$ cat config.mk
export PLATFORM = ihp-sg13g2
export DESIGN_NAME = mem_port_arbiter
export DESIGN_NICKNAME = d
export VERILOG_FILES = /design/src/rtl/mem_port_arbiter.sv
export SDC_FILE = /design/constraint.sdc
export NUM_CORES = 1
export LEC_CHECK = 0
export BUFFER_PORTS_ARGS = -buffer_cell sg13g2_buf_4
export CORE_MARGIN = 25
export CORE_UTILIZATION = 49
export DETAILED_ROUTE_END_ITERATION = 12
export PLACE_DENSITY = 0.92
export RECOVER_POWER = 25
export SYNTH_ARGS = -nofsm -noshare
export SYNTH_HDL_FRONTEND = slang
export SYNTH_SLANG_ARGS = --single-unit
$ cat constraint.sdc
create_clock -name Clk -period 1.4 [get_ports Clk]
set_input_delay 0.35 -clock Clk [delete_from_list [all_inputs] [get_ports Clk]]
set_output_delay 0.35 -clock Clk [all_outputs]
set_load 0.01 [all_outputs]
$ cat src/rtl/mem_port_arbiter.sv
// Arbitrates one block-wide memory port between Icache fills and Dcache fills/write-backs.
// Optional grant statistics are built when ARB_STATS_EN is defined.
module mem_port_arbiter #(
  parameter int WORD_SIZE    = 16,
  parameter int BLOCK_SIZE   = 64,
  parameter int MAX_D_STREAK = 4
) (
  input  logic                  Clk,
  input  logic                  Reset_N,
  input  logic                  i_readM,
  input  logic [WORD_SIZE-1:0]  i_address,
  output logic [BLOCK_SIZE-1:0] i_rdata,
  output logic                  i_ack,
  input  logic                  d_readM,
  input  logic                  d_writeM,
  input  logic [WORD_SIZE-1:0]  d_address,
  input  logic [BLOCK_SIZE-1:0] d_wdata,
  output logic [BLOCK_SIZE-1:0] d_rdata,
  output logic                  d_ack,
  output logic                  m_readM,
  output logic                  m_writeM,
  output logic [WORD_SIZE-1:0]  m_address,
  output logic [BLOCK_SIZE-1:0] m_wdata,
  input  logic [BLOCK_SIZE-1:0] m_rdata,
  input  logic                  m_done,
  output logic [15:0]           i_grant_cnt,
  output logic [15:0]           d_grant_cnt
);

  localparam int SW = $clog2(MAX_D_STREAK + 1);
  localparam logic [SW-1:0] STREAK_MAX = SW'(MAX_D_STREAK);

  typedef enum logic [1:0] {S_IDLE, S_I_BUSY, S_D_BUSY, S_ACK} state_t;

  state_t                r_state;
  logic [SW-1:0]         r_streak;
  logic                  r_i_ack, r_d_ack;
  logic                  r_m_readM, r_m_writeM;
  logic [WORD_SIZE-1:0]  r_m_address;
  logic [BLOCK_SIZE-1:0] r_m_wdata;
  logic [BLOCK_SIZE-1:0] r_i_rdata, r_d_rdata;

  logic w_d_req, w_grant_d, w_grant_i;

  // Dcache wins unless it has already starved a pending Icache request MAX_D_STREAK times.
  assign w_d_req   = d_readM | d_writeM;
  assign w_grant_d = (r_state == S_IDLE) && w_d_req && (!i_readM || (r_streak != STREAK_MAX));
  assign w_grant_i = (r_state == S_IDLE) && i_readM && !w_grant_d;

  always_ff @(posedge Clk or negedge Reset_N) begin
    if (!Reset_N) begin
      r_state     <= S_IDLE;
      r_streak    <= '0;
      r_i_ack     <= 1'b0;
      r_d_ack     <= 1'b0;
      r_m_readM   <= 1'b0;
      r_m_writeM  <= 1'b0;
      r_m_address <= '0;
      r_m_wdata   <= '0;
      r_i_rdata   <= '0;
      r_d_rdata   <= '0;
    end else begin
      r_i_ack <= 1'b0;
      r_d_ack <= 1'b0;
      case (r_state)
        S_IDLE: begin
          if (w_grant_d) begin
            r_state     <= S_D_BUSY;
            r_m_address <= d_address;
            r_m_wdata   <= d_wdata;
            r_m_writeM  <= d_writeM;
            r_m_readM   <= ~d_writeM;
            if (!i_readM)
              r_streak <= '0;
            else if (r_streak != STREAK_MAX)
              r_streak <= r_streak + SW'(1);
          end else if (w_grant_i) begin
            r_state     <= S_I_BUSY;
            r_m_address <= i_address;
            r_m_readM   <= 1'b1;
            r_m_writeM  <= 1'b0;
            r_streak    <= '0;
          end
        end
        S_I_BUSY: begin
          if (m_done) begin
            r_i_rdata <= m_rdata;
            r_m_readM <= 1'b0;
            r_i_ack   <= 1'b1;
            r_state   <= S_ACK;
          end
        end
        S_D_BUSY: begin
          if (m_done) begin
            // The held write strobe marks a write-back, whose completion leaves d_rdata alone.
            if (!r_m_writeM)
              r_d_rdata <= m_rdata;
            r_m_readM  <= 1'b0;
            r_m_writeM <= 1'b0;
            r_d_ack    <= 1'b1;
            r_state    <= S_ACK;
          end
        end
        S_ACK:   r_state <= S_IDLE;
        default: r_state <= S_IDLE;
      endcase
    end
  end

`ifdef ARB_STATS_EN
  logic [15:0] r_i_grant_cnt, r_d_grant_cnt;

  always_ff @(posedge Clk or negedge Reset_N) begin
    if (!Reset_N) begin
      r_i_grant_cnt <= '0;
      r_d_grant_cnt <= '0;
    end else begin
      if (w_grant_i) r_i_grant_cnt <= r_i_grant_cnt + 16'd1;
      if (w_grant_d) r_d_grant_cnt <= r_d_grant_cnt + 16'd1;
    end
  end

  assign i_grant_cnt = r_i_grant_cnt;
  assign d_grant_cnt = r_d_grant_cnt;
`else
  assign i_grant_cnt = '0;
  assign d_grant_cnt = '0;
`endif

  assign i_ack     = r_i_ack;
  assign d_ack     = r_d_ack;
  assign i_rdata   = r_i_rdata;
  assign d_rdata   = r_d_rdata;
  assign m_readM   = r_m_readM;
  assign m_writeM  = r_m_writeM;
  assign m_address = r_m_address;
  assign m_wdata   = r_m_wdata;

endmodule

$ cat ihp-sg13g2_excerpts/config.mk
# Some lines of ihp-sg13g2/config.mk
# The design's config.mk overrides what is set with ?=.
export DONT_USE_CELLS += \
sg13g2_lgcp_1 \
sg13g2_sighold \
sg13g2_slgcp_1 \
sg13g2_dfrbp_2
export IO_PLACER_V ?= Metal2
export IO_PLACER_H ?= Metal3
export CORE_MARGIN ?= 17.5
export PLACE_DENSITY ?= 0.65
export MIN_ROUTING_LAYER    ?= Metal2
export MAX_ROUTING_LAYER    ?= Metal5
$ cat ihp-sg13g2_excerpts/tech.lef
# Some lines of ihp-sg13g2/lef/sg13g2_tech.lef
LAYER Metal2
  TYPE ROUTING ;
  DIRECTION VERTICAL ;
  PITCH 0.48 ;
  WIDTH 0.20 ;
END Metal2
LAYER Metal3
  TYPE ROUTING ;
  DIRECTION HORIZONTAL ;
  PITCH 0.42 ;
  WIDTH 0.20 ;
END Metal3
LAYER Metal4
  TYPE ROUTING ;
  DIRECTION VERTICAL ;
  PITCH 0.48 ;
  WIDTH 0.20 ;
END Metal4
LAYER Metal5
  TYPE ROUTING ;
  DIRECTION HORIZONTAL ;
  PITCH 0.42 ;
  WIDTH 0.20 ;
END Metal5
# Some lines of ihp-sg13g2/lef/sg13g2_stdcell.lef
SITE CoreSite
  CLASS CORE ;
  SIZE 0.48 BY 3.78 ;
END CoreSite
$ cat ihp-sg13g2_excerpts/setRC.tcl
# Some lines of ihp-sg13g2/setRC.tcl
# Resistance in kohm and capacitance in pF, per um of wire. Final timing uses extracted values instead.
set_layer_rc -layer Metal2 -resistance 2.53519E-03 -capacitance 1.69121E-04
set_layer_rc -layer Metal3 -resistance 1.54329E-03 -capacitance 1.82832E-04
set_layer_rc -layer Metal4 -resistance 6.31424E-04 -capacitance 1.66454E-04
set_layer_rc -layer Metal5 -resistance 6.84051E-04 -capacitance 8.57431E-05
set_wire_rc -signal -resistance 2.07259E-03 -capacitance 1.73072E-04
set_wire_rc -clock -resistance 2.48603E-03 -capacitance 1.44812E-04
$ cat ihp-sg13g2_excerpts/cells.lib
/* Parts of the Liberty data used for synthesis and timing (excerpt, values as in the source). It
   holds, for a selection of cell families, the type with the most instances after synthesis of the
   first run. It also covers part of the worst setup path after layout of the first run. Delay
   tables are given for some arcs of that path, cut to the rows and columns near its slews and
   loads. Where several tables fit an arc's edges, the slowest sets its delay; tables that set no
   delay on this path are left out. Everything else is left out. */
/* ihp-sg13g2/lib/sg13g2_stdcell_typ_1p20V_25C.lib */
library (sg13g2_stdcell_typ_1p20V_25C) {
  delay_model : table_lookup;
  capacitive_load_unit (1,pf);
  leakage_power_unit : "1pW";
  time_unit : "1ns";
  voltage_unit : "1V";
  nom_temperature : 25;
  nom_voltage : 1.2;
  operating_conditions (sg13g2_stdcell_typ_1p20V_25C) {
    process : 1;
    temperature : 25;
    voltage : 1.2;
  }
  lu_table_template (TIMING_DELAY_7x7ds1) {
    variable_1 : input_net_transition;
    variable_2 : total_output_net_capacitance;
  }
  cell (sg13g2_buf_1) {
    area : 7.2576;
    cell_leakage_power : 110.317;
    pin (X) {
      direction : "output";
      function : "A";
    }
    pin (A) {
      direction : "input";
      capacitance : 0.00226339;
    }
  }
  cell (sg13g2_buf_8) {
    area : 23.5872;
    pin (X) {
      direction : "output";
      function : "A";
      timing () {
        related_pin : "A";
        timing_sense : positive_unate;
        timing_type : combinational;
        cell_rise (TIMING_DELAY_7x7ds1) {
          index_1 ("0.0186, 0.0966");
          index_2 ("0.001, 0.1872, 0.312");
          values ( \
            "0.0558704, 0.128711, 0.172578", \
            "0.0936785, 0.167695, 0.211413" \
          );
        }
      }
    }
    pin (A) {
      direction : "input";
      capacitance : 0.00856578;
    }
  }
  cell (sg13g2_dfrbpq_1) {
    area : 48.9888;
    cell_leakage_power : 510.516;
    pin (Q) {
      direction : "output";
      function : "IQ";
      timing () {
        related_pin : "CLK";
        timing_sense : non_unate;
        timing_type : rising_edge;
        cell_rise (TIMING_DELAY_7x7ds1) {
          index_1 ("0.0186, 0.0966");
          index_2 ("0.0234, 0.039");
          values ( \
            "0.221556, 0.264872", \
            "0.259702, 0.303134" \
          );
        }
      }
    }
    pin (CLK) {
      direction : "input";
      capacitance : 0.00276968;
    }
    pin (D) {
      direction : "input";
      capacitance : 0.00141962;
    }
    pin (RESET_B) {
      direction : "input";
      capacitance : 0.00508666;
    }
    ff (IQ,IQN) {
      clear : "RESET_B'";
      clocked_on : "CLK";
      next_state : "D";
    }
  }
  cell (sg13g2_mux2_1) {
    area : 18.144;
    cell_leakage_power : 246.339;
    pin (X) {
      direction : "output";
      function : "(!S*A0)+(S*A1)";
      timing () {
        related_pin : "S";
        timing_sense : negative_unate;
        timing_type : combinational;
        when : "(A0 * !A1)";
        cell_fall (TIMING_DELAY_7x7ds1) {
          index_1 ("0.0186, 0.0966");
          index_2 ("0.001, 0.0234, 0.039");
          values ( \
            "0.138607, 0.204684, 0.240811", \
            "0.171992, 0.237997, 0.274246" \
          );
        }
      }
    }
    pin (A0) {
      direction : "input";
      capacitance : 0.00278055;
    }
    pin (A1) {
      direction : "input";
      capacitance : 0.00288461;
    }
    pin (S) {
      direction : "input";
      capacitance : 0.00505031;
    }
  }
  cell (sg13g2_nand2_1) {
    area : 7.2576;
    pin (Y) {
      direction : "output";
      function : "!(A*B)";
      timing () {
        related_pin : "B";
        timing_sense : negative_unate;
        timing_type : combinational;
        cell_fall (TIMING_DELAY_7x7ds1) {
          index_1 ("0.0186, 0.0966, 0.174, 0.3294");
          index_2 ("0.001, 0.0234");
          values ( \
            "0.0350609, 0.128175", \
            "0.0596944, 0.16506", \
            "0.0739712, 0.196359", \
            "0.0923331, 0.247586" \
          );
        }
      }
    }
    pin (A) {
      direction : "input";
      capacitance : 0.00288593;
    }
    pin (B) {
      direction : "input";
      capacitance : 0.00297812;
    }
  }
  cell (sg13g2_nor2b_1) {
    area : 9.072;
    pin (Y) {
      direction : "output";
      function : "!(A+!B_N)";
      timing () {
        related_pin : "B_N";
        timing_sense : positive_unate;
        timing_type : combinational;
        cell_rise (TIMING_DELAY_7x7ds1) {
          index_1 ("0.0966, 0.174");
          index_2 ("0.001, 0.0234");
          values ( \
            "0.105429, 0.236985", \
            "0.126989, 0.258726" \
          );
        }
      }
    }
    pin (A) {
      direction : "input";
      capacitance : 0.00292348;
    }
    pin (B_N) {
      direction : "input";
      capacitance : 0.00226593;
    }
  }
}
== The excerpt's cells in the synthesized netlist of the first run ==
{| class="wikitable"
|+ Cells by type
! cell type !! number !! area (sq um)
|-
| mux2_1 || 225 || 4082.4
|-
| dfrbpq_1 || 217 || 10630.6
|-
| buf_1 || 32 || 232.2
|-
| nand2_1 || 7 || 50.8
|-
| nor2b_1 || 3 || 27.2
|-
| buf_8 || 2 || 47.2
|-
| other types (18) || 55 || 1054.1
|-
| total || 541 || 16124.5
|}

== Worst setup path after layout of the first run, arc by arc ==
Extracted parasitics: loads include the wires, and delays are computed at the effective capacitance, not at the whole load.

* Path kind: register to register
* Launch clock arrival: 0.2985 ns

{| class="wikitable"
|+ Arcs
! cell type !! pins !! edges !! input wire delay (ns) !! input slew (ns) !! output load (pF) !! arc delay (ns) !! arrival at the output (ns)
|-
| dfrbpq_1 || CLK->Q || rise->rise || 0.0000 || 0.0278 || 0.0238 || 0.2269 || 0.5254
|-
| nor2b_1 || B_N->Y || rise->rise || 0.0003 || 0.1026 || 0.0129 || 0.1771 || 0.7027
|-
| nand2_1 || B->Y || rise->fall || 0.0000 || 0.1295 || 0.0176 || 0.1491 || 0.8519
|-
| nor2_2 || A->Y || fall->rise || 0.0002 || 0.1200 || 0.0105 || 0.0993 || 0.9514
|-
| buf_8 || A->X || rise->rise || 0.0001 || 0.0678 || 0.0653 || 0.1046 || 1.0561
|-
| buf_8 || A->X || rise->rise || 0.0016 || 0.0457 || 0.0455 || 0.0864 || 1.1441
|-
| buf_1 || A->X || rise->rise || 0.0002 || 0.0357 || 0.0132 || 0.0928 || 1.2371
|-
| mux2_1 || S->X || rise->fall || 0.0002 || 0.0621 || 0.0035 || 0.1646 || 1.4019
|}

* Arrival: 1.4019 ns
* Data required time: 1.5752 ns
* Slack: 0.1734 ns

==> flow_summary.yaml, run 1 <==
logic_synthesis:
  ys_types: 24
  netlist_area_mm2: 0.0161
  postSynthAreaPerCell_um2: 29.8
  yosysTopAreaCellShare_pct: 65.9
  synth_seq_cells: 217
  synth_warnings: 1
  yosys-top-cells-area: "dfrbpq_1 (66%), mux2_1 (25%), buf_16 (3.9%)"
  seq_area_frac_synth_pct: 65.9
  syn_inst: 541
  yosysTopAreaCell: "dfrbpq_1"
floorplan:
  ios: 410
  initial_core_util_pct: 50.2
  taps: 0
  fp.coreArea_mm2: 0.0321
  die_h_um: 231
  dieWidth_um: 231
  dieArea_mm2: 0.0535
  rows: 47
flow_run:
  maxCapViolCount: 0
critical_path:
  rrSetupSlack_ns: 0.17
  r2r-end: "d_rdata[63]$_DFFE_PN0P_"
  cp_num_buf_inv: 3
  crit_family: "simple AND/OR/NAND/NOR gates"
  worst-path-max-fanout: 8
  r2r-start: "r_state[1]$_DFFE_PN0P_"
  cp_cell_sequence: "nor2b_1 > nand2_1 > nor2_2 > buf_8 > buf_8 > buf_1 > mux2_1"
  path_class: "reg2reg"
  crit_slowest_cell: "dfrbpq_1"
  rr_worst_depth: 7
  end_kind: "flip-flop"
  worstPathArrival_ns: 1.40
  cp_common_cell: "buf_8"
  slowest_delay_ns: 0.23
  critical_path_required_ns: 1.58
  crit_path_start_kind: "flip-flop"
placement:
  io_buffers: 377
  dpl.hpwl_mm: 34.8
  gp_congestion: 0.625
sta:
  skew_ns: 0.0120
  max_freq_ghz: 0.815
  finalHoldViolations: 0
  rsz0062_at_grt: "no"
  drv_fanout: 0
  finalSetupViolCount: 0
  fin_crit_sh_pct: 87.6
  worstMarginPinSlew_ns: 0.253
  tns_ns: 0
  slew_violations: 0
  slew_headroom_pct: 89.9
  period_minus_slack_ns: 1.23
power:
  p_per_area_mw_per_mm2: 1200
  p_total_mw: 27.8
  irDropWorstVdd_mv: 10.2
  switching_share_pct: 22.3
  clockPowerShare_pct: 17.8
  switching_power_mw: 6.20
  internal-power_mw: 21.6
  p_leak_nw: 827
  power_frac_seq_pct: 50.2
  comb_power_share_pct: 32.1
clocking:
  cts_resized: 0
  clockRootBuffer: "buf_8"
  clk_pin_slew_worst_paths_ns: 0.03
  cts_buffers: 33
  clock_latency_ns: 0.30
  htreeDepth: 2
  cts_tree: "built"
  cts.path.max_buffers: 3
  clock-sinks: 217
route:
  vias_per_cell: 5.60
  wl_per_cell_um: 40.8
  detail-route-antenna-nets: 0
  drc: 0
  drtPass1Iterations: 4
  routed_wl_mm: 41.5
  num_vias: 5702
  drtIter0Drc: 240
grt:
  track_usage_pct: 9.95
  grt_pass1_wl_mm: 58.4
  grt_pass1_vias: 6445
  grt_max_degree: 9
  antenna_found_initial: 0
  grt.overflow.total: 0
final_layout:
  fin_nets: 1184
  diodes: 0
  drive_gt1_share_pct: 43.6
  area.growth.synth_to_final_pct: 43.6
hold_path:
  min_to: "m_writeM$_DFFE_PN0P_"
  holdCritPathClass: "in2reg"
  whs_path_depth: 3
  min_from: "d_writeM"
outcome:
  outcome: "finished, final reports clean"
-- flip-flops by register name, summed over array words and instances, names as in the netlist --
| register | flops |
|---|---|
| d_ack | 1 |
| d_rdata | 64 |
| i_ack | 1 |
| i_rdata | 64 |
| m_address | 16 |
| m_readM | 1 |
| m_wdata | 64 |
| m_writeM | 1 |
| r_state | 2 |
| r_streak | 3 |
-- worst max-delay path by stage --
stage / from / end / slack (ns) / depth (start not counted)
finish: r_state[1]$_DFFE_PN0P_ / d_rdata[63]$_DFFE_PN0P_ / 0.17 / 7
global route: r_state[1]$_DFFE_PN0P_ / d_rdata[16]$_DFFE_PN0P_ / 0.07 / 7
CTS: r_state[1]$_DFFE_PN0P_ / d_rdata[63]$_DFFE_PN0P_ / 0.03 / 6
detailed placement: i_readM / m_wdata[43]$_DFFE_PN0P_ / 0.02 / 7
global placement: i_readM / m_wdata[25]$_DFFE_PN0P_ / 0.06 / 7
floorplan: i_readM / m_wdata[0]$_DFFE_PN0P_ / 0.31 / 7
-- timing repair --
item | 4_1_cts | 5_1_grt
hold buffers | 0 | 0
setup endpoints to repair | 0 | 20
hold endpoints to repair | 0 | 0
setup buffers | 0 | 1
-- layer usage --
| layer | GRT usage (%) | vias up | wire length (µm) |
|---|---|---|---|
| Metal5 | 0 | - | 0 |
| Metal3 | 17.5 | 35 | 20400 |
| Metal2 | 22.6 | 2684 | 20900 |
| Metal4 | 0.145 | 0 | 220 |
| Metal1 | - | 2983 | - |
-- layout by cell type (no fill, tap or decap) --
master    Yosys  layout
buf_4         8     382
mux2_1      225     225
dfrbpq_1    217     217
buf_1        32      61
tielo         1      32
buf_16       14      29
buf_8         2      19
buf_2         2      12
nand2_1       7       8
o21ai_1       7       7
nor2b_1       3       3
inv_1         2       3
and2_1        3       3
nor2_1        3       3
nand2b_1      3       3
a22oi_1       3       3
nor3_1        2       2
or2_1         1       1
a21oi_2       1       1
nor2_2        1       1
a21oi_1       1       1
nand3b_1      1       1
nand3_1       1       1
-- cells by family after synthesis --
kind of cell	after synthesis	synth area share (%)
other	1	0.0450
flip-flops	217	65.9
buffers and inverters	60	6.57
multiplexers	225	25.3
AND/OR/NAND/NOR	26	1.40
AO/OA/AOI/OAI	12	0.742
-- metrics by stage --
stage                     setup slack [ns]  area [µm²]  std cells  hold slack, ns  utilization [%]
after global placement              0.0588       21800        982           0.292             67.7
after global routing                0.0661       23200       1018           0.209             72.0
after CTS                           0.0325       23200       1017           0.217             72.1
after floorplan                      0.305       16300        572           0.291                -
after detailed placement            0.0154       21800        982           0.312             67.7
final                                0.173       23200       1018           0.229             72.0
-- cell usage after synthesis, drive strengths merged --
| library cell | count |
|---|---|
| mux2 | 225 |
| a21oi | 2 |
| a22oi | 3 |
| buf | 58 |
| or2 | 1 |
| nand3b | 1 |
| dfrbpq | 217 |
| tielo | 1 |
| nor3 | 2 |
| nor2b | 3 |
| nand2 | 8 |
| nor2 | 4 |
| and2 | 3 |
| inv | 2 |
| o21ai | 7 |
| nand3 | 1 |
| nand2b | 3 |
-- tightest hold or removal path, cell delays in order --
cell and delay, ns:
buf_4 0.07, nand2_1 0.04, o21ai_1 0.04
-- power groups by stage --
stage	registers (mW)	clock network [mW]	logic, mW
floorplan	14.2	0	3.72
global placement	13.9	0	8.75
detailed placement	14.0	0	8.97
CTS	14.0	4.99	9.01
global route	14.2	5.21	9.45
finish	14.0	4.95	8.93
-- area by class of cell --
class	instances	area [µm²]
repair buffers	469	6430
multi-input cells	263	4420
fillers	1196	8990
clock inverters	1	5.44
clock buffers	34	1430
flip-flops and latches	217	10600
inverters	2	10.9
tie cells	32	232
Note: power is estimated with default switching activity, not from simulation.
==> run 2: changes to the inputs <==
CORE_MARGIN = 20   (was 25)
==> run 2 against run 1 <==
  * Total power down 0.39%
  * Flip-flop and latch count unchanged
  * Worst setup slack worse by 0.088 ns
  * Combinational power down 2%
  * First-iteration DRC count down 25%
  * Largest cell class unchanged
  * Register-to-register slack worse by 0.09 ns
  * Clock power up 0.8%
  * Critical path depth down 1
  * Sequential power about the same
  * Final cell count unchanged
==> flow_summary.yaml, run 2 (synthesis results as in run 1) <==
sta:
  finalHoldViolations: 0
  skew_ns: 0.0110
  max_freq_ghz: 0.761
  rsz0062_at_grt: "no"
  period_minus_slack_ns: 1.31
  slew_headroom_pct: 89.1
  tns_ns: 0
  fin_crit_sh_pct: 93.9
  fin_hold_ws_ns: 0.223
  worstMarginPinSlew_ns: 0.273
  drv_fanout: 0
  finalSetupViolCount: 0
  slew_violations: 0
  fin_ws_ns: 0.0853
floorplan:
  initial_core_util_pct: 50.2
  dieWidth_um: 221
  rows: 47
  ios: 410
  dieArea_mm2: 0.0490
  die_h_um: 221
  taps: 0
  fp.coreArea_mm2: 0.0321
power:
  p_total_mw: 27.7
  p_per_area_mw_per_mm2: 1200
  comb_power_share_pct: 31.5
  switching_power_mw: 6.19
  irDropWorstVdd_mv: 11.4
  clockPowerShare_pct: 18.0
  internal-power_mw: 21.5
  switching_share_pct: 22.3
  p_leak_nw: 839
  power_frac_seq_pct: 50.5
critical_path:
  crit_path_start: "r_state[1]$_DFFE_PN0P_"
  rrSetupSlack_ns: 0.09
  crit_end: "d_rdata[7]$_DFFE_PN0P_"
  r2r-end: "d_rdata[7]$_DFFE_PN0P_"
  path_class: "reg2reg"
  worstPathArrival_ns: 1.49
  worst-path-max-fanout: 8
  critical_path_required_ns: 1.57
  rr_worst_depth: 6
  r2r-start: "r_state[1]$_DFFE_PN0P_"
  end_kind: "flip-flop"
  crit_path_start_kind: "flip-flop"
clocking:
  clk_pin_slew_worst_paths_ns: 0.03
  htreeDepth: 2
  clockRootBuffer: "buf_8"
  cts_setup_buffers: 0
  hold_buffers: 0
  clock_latency_ns: 0.30
  cts_resized: 0
  clock-sinks: 217
  cts_tree: "built"
  cts.path.max_buffers: 3
  cts_buffers: 33
route:
  route.metal3.wl_mm: 19.0
  detail-route-antenna-nets: 0
  vias_per_cell: 5.63
  wl_metal2_mm: 21.0
  drtPass1Iterations: 4
  wl_per_cell_um: 39.7
  dr_wl_metal4_um: 411
  num_vias: 5730
  routed_wl_mm: 40.4
  drc: 0
  drtIter0Drc: 180
  top_layer: "Metal4"
outcome:
  outcome: "finished, final reports clean"
flow_run:
  maxCapViolCount: 0
final_layout:
  diodes: 0
  drive_gt1_share_pct: 42.5
  area.growth.synth_to_final_pct: 42.9
  fin_nets: 1184
  final_cell_mix: "buf_4 (382), mux2_1 (225), dfrbpq_1 (217), buf_1 (73), tielo (32)"
  utilization_pct: 71.7
  final_common_cell: "buf_4"
placement:
  io_buffers: 377
  dpl.hpwl_mm: 33.2
  post-place-ws_ns: 0.0202
  gp_congestion: 0.650
grt:
  grt_max_degree: 9
  grt_pass1_vias: 6517
  grt.overflow.total: 0
  grt_pass1_wl_mm: 56.9
  track_usage_pct: 10.6
  antenna_found_initial: 0
hold_path:
  holdCritPathClass: "in2reg"
==> run 2: cell count changes in the layout (fill, tap and decap cells not counted) <==
cell	previous run	this run
buf_1	61	73
nand2_2	0	1
nand2_1	8	7
buf_2	12	7
buf_8	19	12
==> run 2: how the worst min path moves through the flow <==
| stage | startpoint | end | slack [ns] | depth (start not counted) |
|---|---|---|---|---|
| 2_1_floorplan | m_readM$_DFFE_PN0P_ | m_readM$_DFFE_PN0P_ | 0.29 | 2 |
| 3_3_place_gp | m_readM$_DFFE_PN0P_ | m_readM$_DFFE_PN0P_ | 0.30 | 2 |
| 3_5_place_dp | d_rdata[26]$_DFFE_PN0P_ | d_rdata[26]$_DFFE_PN0P_ | 0.31 | 1 |
| 4_1_cts | m_done | d_ack$_DFF_PN0_ | 0.22 | 3 |
| 5_1_grt | m_done | d_ack$_DFF_PN0_ | 0.21 | 3 |
| 6_report | m_done | d_ack$_DFF_PN0_ | 0.22 | 3 |
==> run 2: final cells by class <==
type                            instances  area, µm²
Clock inverter                          1       5.44
Inverter                                2       10.9
Timing Repair Buffer                  469       6300
Tie cell                               32        232
Fill cell                            1166       9110
Clock buffer                           34       1430
Sequential cell                       217      10600
Multi-Input combinational cell        263       4430
==> run 2: power by group through the flow <==
stage	Clock (mW)	Sequential (mW)	Combinational (mW)
2_1_floorplan	0	14.2	3.72
3_3_place_gp	0	13.9	8.53
3_5_place_dp	0	14.0	8.74
4_1_cts	5.02	14.0	8.82
5_1_grt	5.21	14.2	9.26
6_report	4.99	14.0	8.75
==> run 2: per-layer routing <==
metal	track usage [%]	vias up
Metal1	-	2983
Metal2	25.0	2672
Metal3	18.0	75
Metal4	0.0905	0
Metal5	0	-
==> run 2: metrics by stage <==
| step | cell area [µm²] | std cells |
|---|---|---|
| final | 23000 | 1018 |
| after global routing | 23000 | 1018 |
| after CTS | 23100 | 1018 |
| after detailed placement | 21600 | 983 |
| after global placement | 21600 | 983 |
| after floorplan | 16300 | 572 |
==> run 2: worst max-delay path, cell delays in order, from the launching register on <==
cell and delay [ns]:
dfrbpq_1 0.23, nor2b_1 0.19, nand2_2 0.10, nor2_2 0.15, buf_4 0.18, buf_2 0.14, mux2_1 0.20
